==> config.mk <==
export PLATFORM = ihp-sg13g2
export DESIGN_NAME = inventory_reader
export DESIGN_NICKNAME = d
export VERILOG_FILES = /design/src/rtl/inv_pkg.sv /design/src/rtl/inventory_reader.sv
export SDC_FILE = /design/constraint.sdc
export NUM_CORES = 1
export LEC_CHECK = 0
export BUFFER_PORTS_ARGS = -buffer_cell sg13g2_buf_2
export CAP_MARGIN = 20
export CORE_ASPECT_RATIO = 1.5
export CORE_MARGIN = 20
export CORE_UTILIZATION = 50
export CTS_BUF_LIST = sg13g2_buf_4 sg13g2_buf_8
export CTS_CLUSTER_DIAMETER = 30
export DETAILED_ROUTE_END_ITERATION = 8
export PLACE_DENSITY_LB_ADDON = 0.15
export SLEW_MARGIN = 20
export SYNTH_ARGS = -nofsm -noshare
export SYNTH_HDL_FRONTEND = slang
export SYNTH_SLANG_ARGS = --single-unit
==> constraint.sdc <==
create_clock -name clk -period 1.17 [get_ports clk]
set_clock_uncertainty 0.2 [all_clocks]
set_input_delay 0.234 -clock clk [delete_from_list [all_inputs] [get_ports clk]]
set_output_delay 0.234 -clock clk [all_outputs]
set_load 0.05 [all_outputs]
==> src/rtl/inv_pkg.sv <==
// Shared inventory definitions: memory geometry, default low-stock threshold
// and the reader FSM state type.
package inv_pkg;

  localparam int INV_ADDR_W     = 8;
  localparam int INV_DATA_W     = 8;
  localparam int INV_LOW_THRESH = 5;

  typedef enum logic [2:0] {
    IDLE,
    Q_RD,
    Q_CHK,
    S_RD,
    S_CHK,
    S_EMIT,
    S_END
  } reader_state_t;

endpackage

==> src/rtl/inventory_reader.sv <==
// Read-only client of the inventory memory: answers single-code quantity
// queries and streams every non-zero (code, quantity) pair during a scan.
module inventory_reader
  import inv_pkg::*;
#(
  parameter int ADDR_W     = INV_ADDR_W,
  parameter int DATA_W     = INV_DATA_W,
  parameter int LOW_THRESH = INV_LOW_THRESH
) (
  input  logic              clk,
  input  logic              rst_n,
  input  logic              query,
  input  logic              scan,
  input  logic [ADDR_W-1:0] code_in,
  output logic              rd_en,
  output logic [ADDR_W-1:0] rd_addr,
  input  logic [DATA_W-1:0] rd_data,
  output logic [DATA_W-1:0] qty_out,
  output logic              qty_valid,
  output logic              low_stock,
  output logic [ADDR_W-1:0] item_code,
  output logic [DATA_W-1:0] item_qty,
  output logic              item_valid,
  input  logic              item_ready,
  output logic [ADDR_W:0]   item_count,
  output logic              busy,
  output logic              scan_done
);

  localparam logic [ADDR_W-1:0] PTR_LAST = '1;

  reader_state_t     state, state_nxt;
  logic [ADDR_W-1:0] ptr;
  logic              ptr_at_last;
  logic              rd_nonzero;

  // Low stock means "still some left, but fewer than the threshold".
  function automatic logic is_low_stock(input logic [DATA_W-1:0] q);
    return (q != '0) && (q < DATA_W'(LOW_THRESH));
  endfunction

  assign ptr_at_last = (ptr == PTR_LAST);
  assign rd_nonzero  = (rd_data != '0);
  assign busy        = (state != IDLE);

  // State register.
  always_ff @(posedge clk or negedge rst_n) begin
    if (!rst_n) state <= IDLE;
    else        state <= state_nxt;
  end

  // Next-state logic; query has priority over scan, pulses outside IDLE are ignored.
  always_comb begin
    state_nxt = state;
    case (state)
      IDLE: begin
        if (query)     state_nxt = Q_RD;
        else if (scan) state_nxt = S_RD;
      end
      Q_RD:  state_nxt = Q_CHK;
      Q_CHK: state_nxt = IDLE;
      S_RD:  state_nxt = S_CHK;
      S_CHK: begin
        if (rd_nonzero)       state_nxt = S_EMIT;
        else if (ptr_at_last) state_nxt = S_END;
        else                  state_nxt = S_RD;
      end
      S_EMIT: begin
        if (item_valid && item_ready) state_nxt = ptr_at_last ? S_END : S_RD;
      end
      S_END:   state_nxt = IDLE;
      default: state_nxt = IDLE;
    endcase
  end

  // Datapath: read strobe/address are registered on entry to a read state,
  // so rd_en is high for exactly one cycle with a stable address.
  always_ff @(posedge clk or negedge rst_n) begin
    if (!rst_n) begin
      rd_en      <= 1'b0;
      rd_addr    <= '0;
      ptr        <= '0;
      qty_out    <= '0;
      qty_valid  <= 1'b0;
      low_stock  <= 1'b0;
      item_code  <= '0;
      item_qty   <= '0;
      item_valid <= 1'b0;
      item_count <= '0;
      scan_done  <= 1'b0;
    end else begin
      rd_en     <= 1'b0;
      scan_done <= (state == S_END);
      case (state)
        IDLE: begin
          if (query) begin
            rd_en   <= 1'b1;
            rd_addr <= code_in;
          end else if (scan) begin
            rd_en      <= 1'b1;
            rd_addr    <= '0;
            ptr        <= '0;
            item_count <= '0;
            qty_valid  <= 1'b0;
          end
        end
        Q_CHK: begin
          qty_out   <= rd_data;
          qty_valid <= 1'b1;
          low_stock <= is_low_stock(rd_data);
        end
        S_CHK: begin
          if (rd_nonzero) begin
            item_code  <= ptr;
            item_qty   <= rd_data;
            item_valid <= 1'b1;
            item_count <= item_count + (ADDR_W+1)'(1);
          end else if (!ptr_at_last) begin
            ptr     <= ptr + ADDR_W'(1);
            rd_en   <= 1'b1;
            rd_addr <= ptr + ADDR_W'(1);
          end
        end
        S_EMIT: begin
          if (item_valid && item_ready) begin
            item_valid <= 1'b0;
            if (!ptr_at_last) begin
              ptr     <= ptr + ADDR_W'(1);
              rd_en   <= 1'b1;
              rd_addr <= ptr + ADDR_W'(1);
            end
          end
        end
        default: ;
      endcase
    end
  end

endmodule

==> Word level (Yosys, flattened, before mapping) <==
Index checks and enable logic that the tools add are counted.
{ "word_totals": {"output_inout_bits": 47, "latchBits": 0, "n_memories": 0, "rom_bits": 0, "ff_bits": 57, "mem_bits_rw": 0} }
{ "classes": {"magnitude_cmp": 1, "n_mux": 33, "addsub": 2, "n_mul": 0, "shifts": 0, "n_div": 0, "n_bitwise": 0, "n_eq_ne": 13, "n_reduce_logical": 16} }
{ "ops": {"columns": ["op", "count"], "rows": [
  ["two-way mux 8 bit", 9],
  ["case mux 8 bit (3 select lines)", 2],
  ["two-way mux 9 bit", 3],
  ["case mux 9 bit (2 select lines)", 1],
  ["two-way mux 3 bit", 5],
  ["case mux 3 bit (5 select lines)", 1],
  ["inequality test 2 bit, second input constant", 5],
  ["adder 9 x 1 -> 9 bit, second input constant", 1],
  ["equality test 3 bit, second input constant", 3],
  ["two-way mux 1 bit", 9],
  ["adder 8 x 1 -> 8 bit, second input constant", 1],
  ["equality test 8 bit, second input constant", 1],
  ["< comparator 8 x 3 -> 1 bit, second input constant", 1],
  ["AND reduction 4 bit", 2],
  ["nonzero test 8 bit", 1],
  ["equality test 3 x 2 -> 1 bit, second input constant", 2],
  ["AND reduction 3 bit", 2],
  ["nonzero test 2 bit", 3],
  ["nonzero test 3 bit", 2],
  ["AND reduction 5 bit", 1],
  ["case mux 1 bit (2 select lines)", 2],
  ["AND reduction 2 bit", 2],
  ["equality test 3 x 1 -> 1 bit, second input constant", 1],
  ["zero test 3 bit", 1],
  ["3 further kinds", 4]
]} }

==> Logic depth before layout (Yosys ltp) <==
Gate-level depths: netlist of run 1.
{ "logic_depth": {"depth_word": 4, "depth_mapped": 7, "mapped_depth_nobuf": 5} }

==> Least setup slack after synthesis of run 1 <==
OpenSTA, ideal clock, no wires.
{ "synth_timing": {"path_kind": "register to register", "startpoint": "register item_count[0]", "endpoint": "register item_count[8]", "path_slack_ns": -0.232, "arrival_time_ns": 1.084, "required_time_ns": 0.852, "stages_incl_launch_ff": 6, "path_buffers": 0, "setup_time_ns": 0.118, "path_cell_list": "dfrbpq_1 -> and4_1 -> nand4_1 -> nor3_2 -> nand2_2 -> mux2_1"} }
{ "synth_via": {"elab_chain_cells": 3} }
{ "synth_lines": {"columns": ["element", "line_no", "text"], "rows": [
  ["from (decl)", "inventory_reader.sv:25", "output logic [ADDR_W:0] item_count,"],
  ["from (signal assigned)", "inventory_reader.sv:117", "item_count <= item_count + (ADDR_W+1)'(1);"],
  ["adder 9 x 1 -> 9 bit", "inventory_reader.sv:117", null],
  ["two-way mux 9 bit", "inventory_reader.sv:113", "if (rd_nonzero) begin"],
  ["case mux 9 bit (2 select lines)", "inventory_reader.sv:94", "case (state)"]
]} }
Every way passes these cells. The select of a mux whose other input is x is not followed.
A chain may end at the register's enable or synchronous reset.

==> Worst setup path after layout of run 1 <==
{ "layout_timing": {"startpoint": "register state[2]", "endpoint": "output port busy"} }
{ "layout_via": {"elab_chain_cells": 1} }
{ "layout_lines": {"columns": ["element", "line_no", "text"], "rows": [
  ["from (decl)", "inventory_reader.sv:32", "reader_state_t state, state_nxt;"],
  ["from (signal assigned)", "inventory_reader.sv:49", "else state <= state_nxt;"],
  ["nonzero test 3 bit", "inventory_reader.sv:44", "assign busy = (state != IDLE);"],
  ["to (decl)", "inventory_reader.sv:26", "output logic busy,"]
]} }
Every way passes these cells.

==> results of run 1 <==
[worst max-delay path by stage]
| stage | start | end | slack [ns] |
|---|---|---|---|
| CTS | state[2] | busy | -0.11 |
| global route | state[2] | busy | -0.18 |
| finish | state[2] | busy | -0.13 |
| floorplan | rd_data[4] | ptr[3] | -0.11 |
| detailed placement | rd_data[4] | item_code[2] | -0.26 |
| global placement | rd_data[4] | ptr[1] | -0.25 |
[tightest hold or removal path: stages]
cell and delay, ns:
buf_2 0.07, buf_1 0.08, mux2_1 0.11
[sequential cells by signal (all words and copies together) (netlist names)]
name and count:
item_count 9, item_code 8, item_qty 8, ptr 8, qty_out 8, rd_addr 8, state 3, item_valid 1
low_stock 1, qty_valid 1, rd_en 1, scan_done 1
[cells in the final DEF, fill, tap and decap left out, types with 4 or more instances in the layout]
cell type	netlist	layout
and4_1	5	4
buf_8	2	40
nor2_1	13	10
a21o_1	7	7
nand2_1	16	11
nand3_1	19	19
dfrbpq_1	57	43
xnor2_1	4	4
a21oi_1	10	9
and2_1	4	4
o21ai_1	33	33
nand2b_1	5	5
dlygate4sd3_1	0	18
inv_1	10	24
dfrbpq_2	0	14
nand4_1	5	5
buf_1	3	79
nor2_2	2	5
nand3b_1	4	4
mux2_1	31	31
buf_4	3	8
nand2_2	2	7
buf_2	6	67
xor2_1	7	7
[layout make-up]
| class | count | share of cell area |
|---|---|---|
| Clock buffer | 17 | 0.0509 |
| Clock inverter | 15 | 0.0106 |
| Inverter | 10 | 0.00731 |
| Multi-Input combinational cell | 183 | 0.275 |
| Sequential cell | 57 | 0.366 |
| Timing Repair Buffer | 197 | 0.290 |
[power by group through the flow]
stage / combinational (mW) / clock (mW) / sequential, mW
finish: 3.34 / 1.68 / 3.68
global route: 3.52 / 1.79 / 3.73
CTS: 3.17 / 1.70 / 3.66
detailed placement: 2.77 / 0 / 3.68
global placement: 2.74 / 0 / 3.66
floorplan: 1.06 / 0 / 4.47
[repair_timing]
action	CTS	global route
pin swaps	12	10
setup endpoints to repair	49	65
hold buffers	18	0
endpoints found under the hold margin	25	0
setup buffers	14	4
gates resized for setup	45	26
[cell families (layout without fill, tap and decap cells)]
| group | Yosys count | in the layout | share of synthesized area |
|---|---|---|---|
| buffers and inverters | 24 | 239 | 0.0435 |
| XOR/XNOR | 11 | 11 | 0.0314 |
| multiplexers | 31 | 31 | 0.111 |
| flip-flops | 57 | 57 | 0.549 |
| AND/OR/NAND/NOR | 89 | 89 | 0.168 |
| AO/OA/AOI/OAI | 52 | 52 | 0.0984 |
[per-stage QoR]
step	hold slack [ns]	area [µm²]	util	setup slack [ns]	setup TNS, ns
after floorplan	0.126	5120	-	-0.109	-1.15
after global placement	0.0747	6380	0.663	-0.251	-8.63
after detailed placement	0.0754	6380	0.663	-0.263	-9.52
after CTS	0.00278	7490	0.779	-0.109	-1.94
after global routing	0.000862	7690	0.800	-0.184	-5.16
final	-0.00178	7690	0.800	-0.128	-2.51
[routing by layer]
layer / up-vias / wire (µm) / GRT usage
Metal2: 1217 / 6780 / 0.225
Metal4: 2 / 681 / 0.000700
Metal5: - / 6 / 0
Metal1: 1398 / - / -
Metal3: 105 / 4410 / 0.108
==> metrics.txt, run 1 <==
vias per std cell 5.68; CP Launch Type register; VDD IR-drop max 12.6 mV; DRC Markers 0; vias in the first global route 2,666; std cell rows 31; most frequent cell after synthesis dfrbpq_1; H-tree lvl count 4; Worst Reg-to-Reg Cells 8; Slowest cell on crit path dfrbpq_2; Req. time, crit path 0.74 ns; Tot Pwr 8.71 mW; CTS Buf Count 17; worst path cell trace nor2_2 > buf_2 > nand2_2 > buf_8; Slowest Stage Delay on Critical Path 0.21 ns; sw frac 0.304; Worst R2R Start state[2]; Clk network pwr share 0.193; Hold WC Path Type in -> reg; period utilisation layout 1.11; Yosys cell types 30; IO Count 68; area leader, netlist dfrbpq_1; R2R Setup Slk -0.10 ns; unrepaired setup endpoints after global routing yes; Hold Vio Cnt, Final 1; synthesis-stage register bit count 57; worst skew pair latency 0.33 ns; Total GRT Usage 0.0805; Worst Max-Slew Pin Slew 0.233 ns; FMAX 770 MHz; failing checks hold timing, fanout limit, setup timing; tap cells 0; largest net degree at the start of global routing 17; proportion of power drawn by combinational gates 0.384; Reg power frac 0.423; Fillers 357; hold slack -0.00178 ns; worst reg2reg endpoint item_count[8]; gp weighted congestion 0.502; outcome finished, violations left; Worst Path Max Fanout 6; Critical Path End Type output port; Routed WL per cell 24.8 µm; Final setup viols 44; first-pass iteration count of the detailed router 4; leak pwr 198 nW; Setup WS post-layout -0.128 ns; min Tclk post-route 1.30 ns; commonest register cell after synthesis dfrbpq_1; Internal Power 6.06 mW; share of the synthesized area in the top cell type 0.549; CP delay by family, top flip-flops; Post-Synthesis Cell Area 5090 µm²; Synth Net Count 285; power density cells 1130 nW/µm²; Post-Syn Instances 264; hold path start rd_data[4]; Net Sw Power 2.65 mW; Avg Inst Size Synth 19.3 µm²; DIE AREA 20,000 µm²; grt ovf 0; Die X 122 µm; ant diodes 0; Crit Path Category reg -> out; final WL 11.9 mm; final slew viol count 0; Hold Path Depth 3; Clock Sinks 57; buffers and inverters on the worst path 2; initial core utilization 0.529; max-fanout violation count 1; Core Box Area 9620 µm²; DP Wirelength 8.42 mm; YS warnings 1; Hold Path Sink item_qty[4]; fin cells 479; DRT iter0 DRCs 130; DR vias 2,722; slew margin rel. 0.907; multi-input logic area 2110 µm²; critical path arrival 0.86 ns; initial antenna violation count 0; worst-case clock buffer depth 2; Synth-to-Final Area Change 51.2%; CTS root buffer buf_4; Inst Count DP 414; first-pass GRT wire length 17.3 mm; clock-pin slew on the worst setup and hold paths 0.03 ns; top post-synthesis cells by count dfrbpq_1 (57), o21ai_1 (33), mux2_1 (31); Die Ht 164 µm; Crit. path cell count 4; register area 2820 µm²; share of cells above drive strength 1 0.313; Max-Cap Viols 0; register area share after synthesis 0.549; Nets 487; TritonCTS clock tree done; DRT antenna net count 0; port bufs 67; main area contributors after synthesis dfrbpq_1 (55%), mux2_1 (11%), o21ai_1 (5.9%), nand3_1 (3.4%), nand2_1 (2.3%)
Power figures use the tool's default switching activity.
==> inputs of run 2 (changes only) <==
- ABC_AREA: not set -> 1
==> run 2 against run 1 <==
Net effect: wire length rose by 17%; synthesized cell count rose by 14%; largest cell class unchanged; global-route usage rose by 0.80 points; total power rose by 9.0%; register-to-register slack got worse by 0.14 ns; clock-buffer cell count did not move; critical path type is now reg -> reg; setup slack got worse by 0.12 ns; cell count rose by 12%; non-clock buffer count rose by 16; core utilization rose by 7.2 points; first-iteration DRC count rose by 55%; the run ends with fanout limit, setup timing unresolved.
==> metrics.txt, run 2 <==
Max-Cap Viols 0; hold slack 0.0419 ns; most frequent cells in the layout buf_1 (85), buf_2 (63), nand2_1 (45); commonest register cell after synthesis dfrbpq_1; share of the synthesized area in the top cell type 0.576; final WL 13.9 mm; critical path arrival 1.44 ns; Setup WS post-layout -0.244 ns; initial antenna violation count 0; FMAX 707 MHz; Worst Reg-to-Reg Cells 10; Die X 120 µm; Largest Register item_count; CP Launch Type register; Nets 546; Req. time, crit path 1.19 ns; Post-Synthesis Cell Area 4850 µm²; Inst Count DP 449; first-pass iteration count of the detailed router 4; Hold Path Depth 5; Die Ht 161 µm; Worst R2R Start state[1]; IO Count 68; slew margin rel. 0.900; top post-synthesis cells by count nand2_1 (73), dfrbpq_1 (57), inv_1 (29); R2R Setup Slk -0.24 ns; synthesis-stage register bit count 57; Worst Max-Slew Pin Slew 0.250 ns; CTS Buf Count 17; largest net degree at the start of global routing 17; Post-Place Worst Slack -0.303 ns; most frequent cell after synthesis nand2_1; DRT antenna net count 0; failing checks fanout limit, setup timing; Post-Syn Instances 300; Synth Net Count 321; Routed WL per cell 25.8 µm; Clock Sinks 57; hold path start rd_data[2]; main area contributors after synthesis dfrbpq_1 (58%), nand2_1 (11%), o21ai_1 (4.9%), nand3_1 (3.7%), nor2_1 (3.4%); port bufs 67; ant diodes 0; VDD IR-drop max 10.5 mV; Yosys cell types 23; Total GRT Usage 0.0885; worst reg2reg endpoint rd_addr[5]; Hold WC Path Type in -> reg; tap cells 0; worst skew pair latency 0.34 ns; TritonCTS clock tree done; initial core utilization 0.516; YS warnings 1; Worst Path Max Fanout 8; first-pass GRT wire length 18.7 mm; Critical Path End Type register; period utilisation layout 1.21; worst-case clock buffer depth 2; power density cells 1160 nW/µm²; Largest register FFs 9; vias in the first global route 2,813; fin cells 538; Hold Vio Cnt, Final 0; DR vias 3,081; most common library cell in the layout ignoring fill and taps buf_1; share of cells above drive strength 1 0.403; Tot Pwr 9.49 mW; gp weighted congestion 0.516; Core Box Area 9390 µm²; final core occ 0.872; clock-pin slew on the worst setup and hold paths 0.04 ns; register area share after synthesis 0.576; grt ovf 0; Final setup viols 45; Fillers 278; H-tree lvl count 4; max-fanout violation count 1; vias per std cell 5.73; DRC Markers 0; min Tclk post-route 1.41 ns; DRT iter0 DRCs 201; leak pwr 171 nW; unrepaired setup endpoints after global routing yes; DP Wirelength 8.15 mm; Crit Path Category reg -> reg; final slew viol count 0; CTS root buffer buf_4; Hold Path Sink state[1]; Avg Inst Size Synth 16.2 µm²; std cell rows 31; area leader, netlist dfrbpq_1; DIE AREA 19,300 µm²; Synth-to-Final Area Change 68.9%; outcome finished, violations left
[run 2: cell types whose count changed after synthesis, sizes merged, moves of 4 or more]
cell	previous run	this run
nor2	15	24
o21ai	33	26
xnor2	4	0
and2	4	0
and4	5	0
inv	10	34
buf	14	7
nand3b	4	0
nor3	4	14
nand2	18	82
xor2	7	0
mux2	31	3
[run 2: how the worst max path moves through the flow]
stage	startpoint	cells after the start	endpoint	slack (ns)
5_1_grt	state[0]	9	item_count[6]	-0.30
3_3_place_gp	rd_data[3]	10	item_qty[7]	-0.28
2_1_floorplan	ptr[0]	9	rd_addr[0]	-0.11
4_1_cts	state[0]	6	busy	-0.16
6_report	state[1]	10	rd_addr[5]	-0.24
3_5_place_dp	rd_data[3]	10	item_code[3]	-0.30
[run 2: area by class of cell]
cell class,instances,area (µm²),area share
Clock buffer,17,392,0.0478
Clock inverter,15,81.6,0.00996
Inverter,34,249,0.0303
Multi-Input combinational cell,202,2000,0.244
Sequential cell,57,2820,0.344
Timing Repair Buffer,213,2660,0.324
[run 2: kinds of logic after synthesis]
logic type,synth area share
AO/OA/AOI/OAI,0.0980
buffers and inverters,0.0565
flip-flops,0.576
multiplexers,0.0112
AND/OR/NAND/NOR,0.259
[run 2: layer usage]
layer	vias to the layer above	routed length, µm	GRT usage
Metal1	1495	-	-
Metal3	190	4600	0.107
Metal2	1390	8150	0.256
Metal4	6	1140	0.00797
Metal5	-	19	0
[run 2: what timing repair did]
action,CTS,global route
resized for setup,53,80
endpoints found under the hold margin,28,4
pin swaps,14,21
endpoints found under the setup margin,48,72
setup buffers,35,22
cloned,0,0
hold buffers,18,1
[run 2: power by group]
part / internal [mW] / switching [mW]
Combinational: 1.81 / 2.22
Sequential: 3.48 / 0.267
Clock: 1.07 / 0.638
[run 2: worst max-delay path, stage by stage, from the launching register on]
cell      delay (ns)
dfrbpq_2        0.19
buf_1           0.10
nor2_2          0.10
inv_2           0.04
o21ai_1         0.16
buf_2           0.13
nand3_1         0.09
nor2b_2         0.08
buf_8           0.10
nand2_1         0.06
nand2_2         0.04
[run 2: through the flow]
step	area, µm²	setup TNS (ns)
floorplan	4970	-2.06
global placement	6240	-10.06
detailed placement	6240	-11.12
CTS	7590	-3.17
global route	8190	-9.25
finish	8190	-6.46
